==> config.mk <==
export PLATFORM = ihp-sg13g2
export DESIGN_NAME = rv32i_exec_stage
export DESIGN_NICKNAME = d
export VERILOG_FILES = /design/src/rtl/rv32i_pkg.sv /design/src/rtl/rv32i_alu_comb.sv /design/src/rtl/rv32i_exec_stage.sv
export SDC_FILE = /design/constraint.sdc
export NUM_CORES = 1
export LEC_CHECK = 0
export BUFFER_PORTS_ARGS = -buffer_cell sg13g2_buf_2
export CORE_ASPECT_RATIO = 1.25
export CORE_MARGIN = 20
export CORE_UTILIZATION = 63
export CTS_BUF_LIST = sg13g2_buf_4
export CTS_CLUSTER_DIAMETER = 40
export DETAILED_ROUTE_END_ITERATION = 12
export GPL_ROUTABILITY_DRIVEN = 0
export GPL_TIMING_DRIVEN = 1
export PLACE_DENSITY = 0.93
export SETUP_SLACK_MARGIN = 0.5
export SLEW_MARGIN = 0
export SYNTH_ARGS = -nofsm -noshare
export SYNTH_HDL_FRONTEND = slang
export SYNTH_SLANG_ARGS = --single-unit
==> constraint.sdc <==
create_clock -name clk -period 4.2 [get_ports clk]
set_clock_uncertainty 0.1 [all_clocks]
set_input_delay 0.42 -clock clk [delete_from_list [all_inputs] [get_ports clk]]
set_output_delay 0.42 -clock clk [all_outputs]
set_load 0.1 [all_outputs]
==> src/rtl/rv32i_pkg.sv <==
// Shared RV32I definitions for the execute stage: opcode/funct3 encodings
// and the immediate extraction helpers.
package rv32i_pkg;

    localparam logic [6:0] OP_R      = 7'b0110011;
    localparam logic [6:0] OP_RIMM   = 7'b0010011;
    localparam logic [6:0] OP_LOAD   = 7'b0000011;
    localparam logic [6:0] OP_S      = 7'b0100011;
    localparam logic [6:0] OP_B      = 7'b1100011;
    localparam logic [6:0] OP_LUI    = 7'b0110111;
    localparam logic [6:0] OP_AUIPC  = 7'b0010111;
    localparam logic [6:0] OP_JAL    = 7'b1101111;
    localparam logic [6:0] OP_JALR   = 7'b1100111;
    localparam logic [6:0] OP_SYSTEM = 7'b1110011;

    localparam logic [2:0] F3_ADD  = 3'b000;
    localparam logic [2:0] F3_SLL  = 3'b001;
    localparam logic [2:0] F3_SLT  = 3'b010;
    localparam logic [2:0] F3_SLTU = 3'b011;
    localparam logic [2:0] F3_XOR  = 3'b100;
    localparam logic [2:0] F3_SR   = 3'b101;
    localparam logic [2:0] F3_OR   = 3'b110;
    localparam logic [2:0] F3_AND  = 3'b111;

    localparam logic [2:0] F3_BEQ  = 3'b000;
    localparam logic [2:0] F3_BNE  = 3'b001;
    localparam logic [2:0] F3_BLT  = 3'b100;
    localparam logic [2:0] F3_BGE  = 3'b101;
    localparam logic [2:0] F3_BLTU = 3'b110;
    localparam logic [2:0] F3_BGEU = 3'b111;

    function automatic logic [31:0] imm_i(input logic [31:0] inst);
        return {{20{inst[31]}}, inst[31:20]};
    endfunction

    function automatic logic [31:0] imm_s(input logic [31:0] inst);
        return {{20{inst[31]}}, inst[31:25], inst[11:7]};
    endfunction

    function automatic logic [31:0] imm_b(input logic [31:0] inst);
        return {{19{inst[31]}}, inst[31], inst[7], inst[30:25], inst[11:8], 1'b0};
    endfunction

    function automatic logic [31:0] imm_u(input logic [31:0] inst);
        return {inst[31:12], 12'b0};
    endfunction

    function automatic logic [31:0] imm_j(input logic [31:0] inst);
        return {{11{inst[31]}}, inst[31], inst[19:12], inst[20], inst[30:21], 1'b0};
    endfunction

endpackage

==> src/rtl/rv32i_alu_comb.sv <==
// Combinational ALU and branch comparator. Only R/Rimm honour funct3 for the
// ALU; everything else adds. Branch compare always uses a (rs1) vs b (rs2).
module rv32i_alu_comb
    import rv32i_pkg::*;
(
    input  logic [31:0] a,
    input  logic [31:0] b,
    input  logic [31:0] inst,
    output logic [31:0] alu_out,
    output logic        take_b
);

    logic [6:0] opcode;
    logic [2:0] funct3;
    logic       alt;
    logic [4:0] shamt;
    logic       is_r;
    logic       unused_inst_bits;

    assign opcode = inst[6:0];
    assign funct3 = inst[14:12];
    assign alt    = inst[30];
    assign shamt  = b[4:0];
    assign is_r   = (opcode == OP_R);
    assign unused_inst_bits = &{1'b0, inst[31], inst[29:15], inst[11:7]};

    always_comb begin
        alu_out = a + b;
        if (is_r || opcode == OP_RIMM) begin
            case (funct3)
                F3_ADD:  alu_out = (is_r && alt) ? a - b : a + b;
                F3_SLL:  alu_out = a << shamt;
                F3_SLT:  alu_out = {31'b0, $signed(a) < $signed(b)};
                F3_SLTU: alu_out = {31'b0, a < b};
                F3_XOR:  alu_out = a ^ b;
                F3_SR:   alu_out = alt ? $unsigned($signed(a) >>> shamt) : a >> shamt;
                F3_OR:   alu_out = a | b;
                default: alu_out = a & b;
            endcase
        end
    end

    always_comb begin
        take_b = 1'b0;
        if (opcode == OP_B) begin
            case (funct3)
                F3_BEQ:  take_b = (a == b);
                F3_BNE:  take_b = (a != b);
                F3_BLT:  take_b = ($signed(a) < $signed(b));
                F3_BGE:  take_b = ($signed(a) >= $signed(b));
                F3_BLTU: take_b = (a < b);
                F3_BGEU: take_b = (a >= b);
                default: take_b = 1'b0;
            endcase
        end
    end

endmodule

==> src/rtl/rv32i_exec_stage.sv <==
// RV32I execute stage: immediate decode, operand select, ALU, branch target,
// all registered with one cycle of latency.
module rv32i_exec_stage
    import rv32i_pkg::*;
(
    input  logic        clk,
    input  logic        resetn,
    input  logic        in_valid,
    input  logic [31:0] inst,
    input  logic [31:0] pc,
    input  logic [31:0] rs1,
    input  logic [31:0] rs2,
    output logic        out_valid,
    output logic [31:0] result,
    output logic [31:0] imm,
    output logic        take_b,
    output logic [31:0] addr
);

    logic [6:0]  opcode;
    logic [31:0] imm_d, imm_q;
    logic [31:0] op_a, op_b, base, alu_out, sum;
    logic        alu_take_b;
    logic [31:0] result_d, result_q;
    logic [31:0] addr_d, addr_q;
    logic        take_b_d, take_b_q;
    logic        out_valid_d, out_valid_q;

    assign opcode = inst[6:0];

    always_comb begin
        case (opcode)
            OP_LOAD, OP_RIMM, OP_JALR: imm_d = imm_i(inst);
            OP_S:                      imm_d = imm_s(inst);
            OP_B:                      imm_d = imm_b(inst);
            OP_LUI, OP_AUIPC:          imm_d = imm_u(inst);
            OP_JAL:                    imm_d = imm_j(inst);
            default:                   imm_d = 32'd0;
        endcase
    end

    always_comb begin
        op_a = rs1;
        if (opcode == OP_JAL || opcode == OP_JALR || opcode == OP_AUIPC)
            op_a = pc;
        op_b = 32'd4;
        if (opcode == OP_R || opcode == OP_B)
            op_b = rs2;
        else if (opcode == OP_RIMM || opcode == OP_AUIPC)
            op_b = imm_d;
    end

    rv32i_alu_comb u_alu (
        .a       (op_a),
        .b       (op_b),
        .inst    (inst),
        .alu_out (alu_out),
        .take_b  (alu_take_b)
    );

    // Branch/JAL targets are pc-relative; loads, stores and JALR are rs1-relative.
    always_comb begin
        base = (opcode == OP_JAL || opcode == OP_B) ? pc : rs1;
        sum  = base + imm_d;
        addr_d = (opcode == OP_JALR) ? {sum[31:1], 1'b0} : sum;
    end

    always_comb begin
        out_valid_d = in_valid;
        result_d    = result_q;
        take_b_d    = take_b_q;
        addr_d_hold: begin end
        if (in_valid) begin
            result_d = (opcode == OP_LUI) ? imm_d : alu_out;
            take_b_d = alu_take_b;
        end
    end

    always_ff @(posedge clk or negedge resetn) begin
        if (!resetn) begin
            out_valid_q <= 1'b0;
            result_q    <= 32'd0;
            imm_q       <= 32'd0;
            take_b_q    <= 1'b0;
            addr_q      <= 32'd0;
        end else begin
            out_valid_q <= out_valid_d;
            result_q    <= result_d;
            take_b_q    <= take_b_d;
            if (in_valid) begin
                imm_q  <= imm_d;
                addr_q <= addr_d;
            end
        end
    end

    assign out_valid = out_valid_q;
    assign result    = result_q;
    assign imm       = imm_q;
    assign take_b    = take_b_q;
    assign addr      = addr_q;

endmodule

==> impl_metrics.csv, run 1 <==
group,metric,value,unit
run_status,outcome,"finished, violations left",
run_status,violations,"max-fanout violations",
layout,drive_gt1_share,12.3,%
layout,area_growth,6.75,%
route,remaining_drc_errors,0,
global_routing,grt_pass1_vias,17600,
worst_hold_path,hp-class,"input pin to register",
power_and_ir_drop,power.density,95.3,nW/um^2
critical_path,startpoint_type,"input pin",
global_routing,grt_usage,17.3,%
sta,max_freq,269,MHz
floorplanning,die_area,64300,sq um
global_routing,overflow,0,
cts,cts_buffers,17,
critical_path,cp.required,4.29,ns
placement,port_buffers,228,
cts,cts_buffer_depth,2,
cts,htree_levels,4,
yosys,synth_top_area_share,16.7,%
power_and_ir_drop,p_leak,1070,nW
critical_path,path_class,"input pin to register",
floorplanning,start_util,64.2,%
placement,dpl_cell_area,29800,sq um
global_routing,grt_max_degree,17,
yosys,synth_flop_cell,"dfrbpq_1",
floorplanning,io_pins,229,
cts,insertion_delay,0.31,ns
global_routing,antenna_found_initial,0,
layout,layout_commonest_cell,"o21ai_1",
yosys,synth_area_leader_cell,"dfrbpq_1",
sta,report.final.hold_viol_count,0,
sta,worstMarginPinSlew,0.630,ns
route,vias,20000,
route,antenna_left,0,
critical_path,cpPeakStageDelay,0.25,ns
yosys,synthTopCellsByArea,"dfrbpq_1, o21ai_1, mux2_1",
sta,grt_setup_unrepaired,"true",
sta,finalSetupViolations,0,
yosys,seq_area_frac_synth,16.7,%
floorplanning,nWellTaps,0,
sta,slew_viol_final,0,
critical_path,crit_buf_inv,4,
power_and_ir_drop,finalPower,2.92,mW
layout,final_cell_area,30600,sq um
run,maxCapViolCount,0,
placement,post-place-ws,0.0145,ns
yosys,syn_inst,2330,
layout,fill_cells,2172,
sta,max-slew-margin-rel,74.9,%
yosys,syn-num-nets,2461,
sta,drv_fanout,1,
global_routing,grt_pass1_wl,128000,um
layout,nets,2677,
route,wl_per_cell,34.6,um
floorplanning,die_h,279,um
floorplanning,coreArea,44700,sq um
critical_path,end_kind,"register",
critical_path,cp_top_family,"compound AO/OA/AOI/OAI gates",
power_and_ir_drop,worst_ir_drop_vdd,3.20,mV
sta,timing.final.crit_share,88.6,%
yosys,synth_area,28700,sq um
route,first_pass_iters,5,
route,via_per_inst,7.83,
cts,cts.sinks,98,
critical_path,path_max_fanout,7,
yosys,avgSynthCellArea,12.3,sq um
layout,final_cell_mix,"o21ai_1, buf_1, buf_2, a21oi_1, nand2_1",
sta,finalCriticalPeriod,3.72,ns
yosys,ys_ff_latch,98,
critical_path,worstPathCellList,"buf_2 > buf_2 > or2_1 > o21ai_1 > buf_2 > a21oi_1 > nor2_1 > nand4_1 > and3_1 > a221oi_1 > a221oi_1 > o21ai_1 > a21o_1 > a22oi_1 > buf_1 > nor3_2 > a21oi_2 > a21o_2 > or4_1 > and4_1 > o21ai_1 > nand3_1",
route,drtIter0Drc,2850,
sta,whs,0.176,ns
sta,finalSetupTns,0,ns
placement,place_hpwl,73600,um
critical_path,worstPathArrival,3.82,ns
cts,root_buffer,"buf_4",
route,wirelength,88600,um
floorplanning,row_count,62,
layout,diodes,0,
yosys,yosys_warnings,1,
cts,clk_pin_slew_worst_paths,0.05,ns
critical_path,crit_path_top_delay_cell,"nand4_1",
floorplanning,die_w,231,um
cts,cts_tree,"done",
sta,setup_ws,0.479,ns
yosys,synth_cell_type_count,37,
==> synthesized netlist by cell type (6+ instances only) <==
| cell type | count |
|---|---|
| xor2_1 | 37 |
| or3_1 | 9 |
| a221oi_1 | 59 |
| nor3_1 | 50 |
| buf_1 | 262 |
| nor3_2 | 6 |
| nand3b_1 | 7 |
| a21o_1 | 58 |
| o21ai_1 | 284 |
| mux4_1 | 60 |
| nand2_1 | 207 |
| a21oi_2 | 9 |
| a21oi_1 | 217 |
| buf_4 | 22 |
| nor2b_1 | 40 |
| nor2_1 | 207 |
| and3_1 | 10 |
| nand3_1 | 80 |
| inv_1 | 59 |
| buf_8 | 12 |
| mux2_1 | 127 |
| dfrbpq_1 | 98 |
| nand2b_1 | 29 |
| and2_1 | 47 |
| xnor2_1 | 112 |
| a22oi_1 | 83 |
| or2_1 | 23 |
| nand4_1 | 29 |
| nor4_1 | 18 |
| buf_2 | 48 |
==> final cells by class <==
cell class	instances	area (sq um)	area share, %
multi-input combinational	1829	20700	67.6
clock inverter	14	76.2	0.249
clock buffer	17	247	0.806
sequential	98	4800	15.7
inverter	59	321	1.05
timing repair buffer	541	4490	14.6
==> state kept, by name (all words and copies together), names as in the netlist <==
register   cells
out_valid      1
imm           32
take_b         1
addr          32
result        32
==> layer usage <==
layer	wire [um]	GRT usage, %
Metal5	773	0
Metal4	17200	5.96
Metal3	35200	24.2
Metal2	35500	41.8
==> cell families (layout without fill, tap and decap cells) <==
kind of cell,Yosys count,in the layout,synth area share [%]
AND/OR/NAND/NOR,781,781,23.3
XOR/XNOR,149,149,7.54
flip-flops,98,98,16.7
multiplexers,187,187,16.0
buffers and inverters,403,631,11.4
AO/OA/AOI/OAI,712,712,25.1
==> through the flow <==
| stage | cells | utilization (%) |
|---|---|---|
| CTS | 2516 | 67.6 |
| global route | 2558 | 68.6 |
| detailed placement | 2481 | 66.8 |
| global placement | 2481 | 66.8 |
| floorplan | 2330 | - |
| finish | 2558 | 68.6 |
==> power breakdown <==
part / switching [mW] / internal (mW) / total [mW]
logic: 0.794 / 0.331 / 1.12
registers: 0.0369 / 1.35 / 1.38
clock network: 0.250 / 0.159 / 0.409
total: 1.08 / 1.84 / 2.92
==> path summary, 6_finish.rpt <==
kind	startpoint	slack, ns	endpoint	cells after the start
min reg2reg	addr[27]	0.20	addr[27]	2
max reg2reg	result[31]	3.19	result[31]	5
min	in_valid	0.18	out_valid	1
max	inst[5]	0.48	result[23]	22
min in group asynchronous	resetn	0.22	addr[26]	1
max in group asynchronous	resetn	2.77	addr[7]	5
==> repair_timing <==
action,in CTS,in global routing
pin swaps,0,32
endpoints found under the setup margin,8,28
resized for setup,2,22
endpoints found under the hold margin,0,0
hold buffers,0,0
setup buffers,4,42
No activity file was read; power rests on OpenSTA's default activity.
==> run 2: changes to the inputs <==
Settings changed: ABC_CLOCK_PERIOD_IN_PS set to 4200, CORE_UTILIZATION 63 to 62, CTS_BUF_LIST sg13g2_buf_4 to sg13g2_buf_8 sg13g2_buf_16, PLACE_DENSITY 0.93 to 0.92.
==> run 2 against run 1 <==
The run still ends with max-fanout violations unresolved; final cell count rose by 1.9%; non-clock buffer count rose by 49; global-route usage rose by 0.49 points; routed wire length rose by 4.8%; clock power rose by 130%; die area rose by 1.4%; core utilization rose by 1.4 points; setup slack got worse by 0.039 ns; via count rose by 2.7%; sequential power barely moved; critical path depth rose by 4; fmax fell by 1.0%; largest cell class unchanged.
==> impl_metrics.csv, run 2 (synthesized netlist as in run 1, its figures left out) <==
group,metric,value,unit
run_status,outcome,"finished, violations left",
run_status,violations,"max-fanout violations",
power_and_ir_drop,power_frac_clock,26.7,%
placement,post-place-ws,-0.0427,ns
worst_hold_path,holdPathStages,2,
layout,drive_gt1_share,12.4,%
global_routing,gr-max-usage-layer,"Metal2",
run,maxCapViolCount,0,
sta,grt_setup_unrepaired,"true",
floorplanning,io_pins,229,
power_and_ir_drop,worst_ir_drop_vdd,4.40,mV
global_routing,metal2_usage,44.0,%
critical_path,r2r_slack,3.23,ns
sta,whs,0.192,ns
route,drtIter0Drc,2692,
worst_hold_path,hold_start,"addr[1]",
floorplanning,die_h,281,um
global_routing,antenna_found_initial,0,
sta,report.final.hold_viol_count,0,
sta,worstMarginPinSlew,0.629,ns
route,antenna_left,0,
sta,finalSetupViolations,0,
floorplanning,row_count,62,
route,vias,20600,
layout,layout_commonest_cell,"buf_1",
critical_path,end_kind,"register",
floorplanning,start_util,63.8,%
power_and_ir_drop,power.density,110,nW/um^2
sta,finalCriticalPeriod,3.76,ns
critical_path,path_class,"input pin to register",
floorplanning,die_w,232,um
cts,clk_pin_slew_worst_paths,0.03,ns
power_and_ir_drop,finalPower,3.45,mW
critical_path,cp.required,4.30,ns
sta,slew_viol_final,0,
sta,setup_ws,0.440,ns
route,wl_per_cell,35.6,um
cts,cts_buffer_depth,2,
route,remaining_drc_errors,0,
power_and_ir_drop,p_comb_share,33.0,%
layout,diodes,0,
cts,cts_buffers,17,
global_routing,grt_max_degree,17,
global_routing,grt_usage,17.8,%
power_and_ir_drop,p_leak,1070,nW
critical_path,rr_endpoint,"result[31]",
layout,final_cell_mix,"buf_1, o21ai_1, buf_2, a21oi_1, nand2_1",
power_and_ir_drop,p_int,2.27,mW
global_routing,grt_pass1_wl,133000,um
critical_path,worst_r2r_path_depth,5,
sta,max_freq,266,MHz
cts,cts_tree,"done",
cts,cts_hold_buf,0,
floorplanning,die_area,65200,sq um
sta,drv_fanout,1,
floorplanning,nWellTaps,0,
cts,htree_levels,4,
critical_path,crit_path_top_delay_cell,"o21ai_1",
cts,insertion_delay,0.30,ns
worst_hold_path,hp-class,"register to register",
layout,instances_no_fill,2607,
floorplanning,coreArea,45000,sq um
route,via_per_inst,7.89,
placement,placedCellCount,2492,
power_and_ir_drop,power_frac_seq,40.3,%
critical_path,startpoint,"inst[5]",
sta,finalSetupTns,0,ns
global_routing,use_metal4,5.55,%
layout,area_growth,9.81,%
critical_path,path_max_fanout,7,
worst_hold_path,holdPathEnd,"addr[1]",
global_routing,overflow,0,
critical_path,r2r_start,"result[31]",
route,wirelength,92900,um
critical_path,worstPathArrival,3.86,ns
critical_path,startpoint_type,"input pin",
cts,cts.sinks,98,
power_and_ir_drop,switching_share,34.3,%
layout,final_cell_area,31500,sq um
sta,timing.final.crit_share,89.5,%
cts,root_buffer,"buf_8",
placement,dpl_cell_area,29900,sq um
sta,max-slew-margin-rel,74.9,%
critical_path,cpPeakStageDelay,0.26,ns
route,first_pass_iters,5,
global_routing,grt_pass1_vias,18100,
layout,nets,2726,
placement,port_buffers,228,
placement,place_hpwl,74300,um
power_and_ir_drop,switchingPower,1.18,mW
layout,final_util,70.0,%
global_routing,use_metal3,24.5,%
==> run 2: cell types whose count changed in the layout (fill, tap and decap cells not counted), sizes merged <==
cell and change:
buf +49
==> run 2: timing repair <==
action / CTS / global route
pin swaps: 11 / 47
setup buffers: 16 / 68
setup endpoints to repair: 17 / 32
resized for setup: 6 / 33
endpoints found under the hold margin: 0 / 0
==> run 2: critical path: cells and delay by family <==
kind | cells | cell delay, ns
AND/OR/NAND/NOR | 8 | 1.15
AO/OA/AOI/OAI | 7 | 0.95
buffers and inverters | 8 | 0.90
multiplexers | 2 | 0.30
XOR/XNOR | 1 | 0.13
==> run 2: per-layer routing <==
layer | routed length, um | share of wire, %
Metal4 | 18600 | 20
Metal3 | 36200 | 39
Metal5 | 882 | 0.95
Metal2 | 37100 | 40
==> run 2: worst max path at each step <==
| stage | endpoint | slack [ns] | cells after the start |
|---|---|---|---|
| floorplan | result[27] | 0.91 | 24 |
| global placement | result[31] | 0.13 | 20 |
| detailed placement | addr[31] | -0.04 | 22 |
| CTS | result[31] | 0.52 | 22 |
| global route | addr[30] | 0.29 | 26 |
| finish | addr[30] | 0.44 | 26 |
==> run 2: power groups by stage <==
stage | registers, mW | logic [mW] | clock network, mW
after CTS | 1.39 | 1.10 | 0.918
after global placement | 1.40 | 1.05 | 0
final | 1.39 | 1.14 | 0.922
after global routing | 1.40 | 1.19 | 0.957
after detailed placement | 1.40 | 1.08 | 0
after floorplan | 1.71 | 0.486 | 0
==> run 2: layout make-up <==
class	instances	area (sq um)
multi-input cells	1829	20800
fillers	2067	13500
flip-flops and latches	98	4800
repair buffers	590	4800
clock buffers	17	749
inverters	59	321
clock inverters	14	76.2
==> run 3: changes to the inputs <==
Settings changed: ABC_CLOCK_PERIOD_IN_PS 4200 to 4300.
Clock period 4.2 ns to 4.3 ns, I/O delays scaled along.
==> run 3 against run 2 <==
The run still ends with max-fanout violations unresolved; first-iteration DRC count down 5.2%; die area unchanged; register-to-register slack better by 0.11 ns; final cell count down 2.0%; cell area down 1.3%; non-clock buffer count down 51; sequential share of layout area up 0.19 points; clock-buffer cell count unchanged; largest cell class unchanged.
==> impl_metrics.csv, run 3 (synthesized netlist as in run 1, its figures left out) <==
group,metric,value,unit
global_routing,grt_max_degree,17,
placement,dpl_cell_area,29700,sq um
floorplanning,nWellTaps,0,
cts,htree_levels,4,
cts,cts.sinks,98,
cts,root_buffer,"buf_8",
route,vias,20100,
power_and_ir_drop,switchingPower,1.14,mW
route,remaining_drc_errors,0,
critical_path,path_class,"input pin to register",
power_and_ir_drop,p_leak,1080,nW
critical_path,crit_top_cell,"o21ai_1",
sta,slew_viol_final,0,
layout,drive_gt1_share,12.2,%
route,wirelength,90400,um
floorplanning,io_pins,229,
placement,place_hpwl,73100,um
floorplanning,die_w,232,um
power_and_ir_drop,finalPower,3.36,mW
critical_path,worstPathArrival,3.95,ns
sta,drv_fanout,1,
global_routing,grt_pass1_wl,131000,um
sta,finalSetupTns,0,ns
route,first_pass_iters,5,
route,drtIter0Drc,2552,
floorplanning,coreArea,45000,sq um
route,wl_per_cell,35.4,um
layout,diodes,0,
sta,timing.final.crit_share,89.8,%
floorplanning,row_count,62,
global_routing,antenna_found_initial,0,
sta,finalSetupViolations,0,
layout,area_growth,8.43,%
critical_path,end_kind,"register",
critical_path,cpPeakStageDelay,0.21,ns
layout,final_cell_area,31100,sq um
run,maxCapViolCount,0,
run_status,outcome,"finished, violations left",
sta,max-slew-margin-rel,75.0,%
critical_path,cp.required,4.39,ns
cts,cts_tree,"done",
power_and_ir_drop,switching_share,34.1,%
run_status,violations,"max-fanout violations",
critical_path,crit_path_top_delay_cell,"a221oi_1",
route,antenna_left,0,
power_and_ir_drop,power.density,108,nW/um^2
power_and_ir_drop,power_frac_seq,40.5,%
cts,cts_buffers,17,
sta,worstMarginPinSlew,0.626,ns
power_and_ir_drop,p_comb_share,32.7,%
layout,instances_no_fill,2556,
global_routing,grt_pass1_vias,17700,
global_routing,overflow,0,
floorplanning,start_util,63.8,%
sta,finalCriticalPeriod,3.86,ns
power_and_ir_drop,worst_ir_drop_vdd,4.38,mV
critical_path,path_max_fanout,8,
floorplanning,die_area,65200,sq um
sta,report.final.hold_viol_count,0,
placement,port_buffers,228,
placement,placedCellCount,2471,
cts,insertion_delay,0.31,ns
sta,max_freq,259,MHz
layout,final_cell_mix,"buf_1, o21ai_1, buf_2, a21oi_1, nand2_1",
cts,clk_pin_slew_worst_paths,0.03,ns
route,via_per_inst,7.86,
sta,grt_setup_unrepaired,"true",
worst_hold_path,hp-class,"register to register",
layout,nets,2675,
power_and_ir_drop,p_int,2.21,mW
global_routing,grt_usage,17.4,%
floorplanning,die_h,281,um
critical_path,startpoint_type,"input pin",
layout,layout_commonest_cell,"buf_1",
cts,cts_buffer_depth,2,
power_and_ir_drop,power_frac_clock,26.7,%
## run 3: cell types whose count changed in the layout (fill, tap and decap cells not counted), sizes merged
cell	change
buf	-51
## run 3: area by class of cell
type	count	area (sq um)
sequential	98	4800
inverter	59	321
clock inverter	14	76.2
clock buffer	17	749
multi-input combinational	1829	20700
timing repair buffer	539	4430
fill	2076	13900
## run 3: metal layers
layer / vias to the layer above / global-route usage (%) / routed length (um)
Metal5: - / 0.0264 / 713
Metal2: 9055 / 42.6 / 36400
Metal4: 132 / 5.53 / 17400
Metal1: 8740 / - / -
Metal3: 2173 / 24.4 / 35900
## run 3: critical path, delay by kind of cell
kind	cells	cell delay (ns)
buffers and inverters	8	1.04
AND/OR/NAND/NOR	7	1.06
multiplexers	1	0.19
AO/OA/AOI/OAI	10	1.23
## run 3: path summary, 6_finish.rpt
kind / startpoint / to / slack (ns) / cells past startpoint
worst max-delay path: inst[3] / result[31] / 0.44 / 26
worst min-delay path: result[7] / result[7] / 0.19 / 2
worst max register to register: result[31] / result[31] / 3.34 / 5
worst min register to register: result[7] / result[7] / 0.19 / 2
max in group asynchronous: resetn / addr[28] / 2.96 / 4
min in group asynchronous: resetn / result[5] / 0.28 / 1
## run 3: what timing repair did
action	in CTS	in global routing
pin swaps	7	25
hold buffers	0	0
resized for setup	5	19
cloned	0	0
endpoints found under the setup margin	9	24
setup buffers	10	44
## run 3: power groups by stage
stage / registers (mW) / logic, mW / clock network (mW)
4_1_cts: 1.36 / 1.06 / 0.899
6_report: 1.36 / 1.10 / 0.898
3_3_place_gp: 1.36 / 1.03 / 0
2_1_floorplan: 1.67 / 0.475 / 0
3_5_place_dp: 1.37 / 1.05 / 0
5_1_grt: 1.36 / 1.14 / 0.934
## run 3: through the flow
stage               setup slack [ns]  hold slack [ns]  util, %
floorplan                      0.996            0.362        -
finish                         0.438            0.190     69.1
global placement            -0.00216            0.178     66.1
detailed placement            -0.175            0.183     66.1
CTS                            0.524            0.193     68.2
global route                   0.334            0.204     69.1
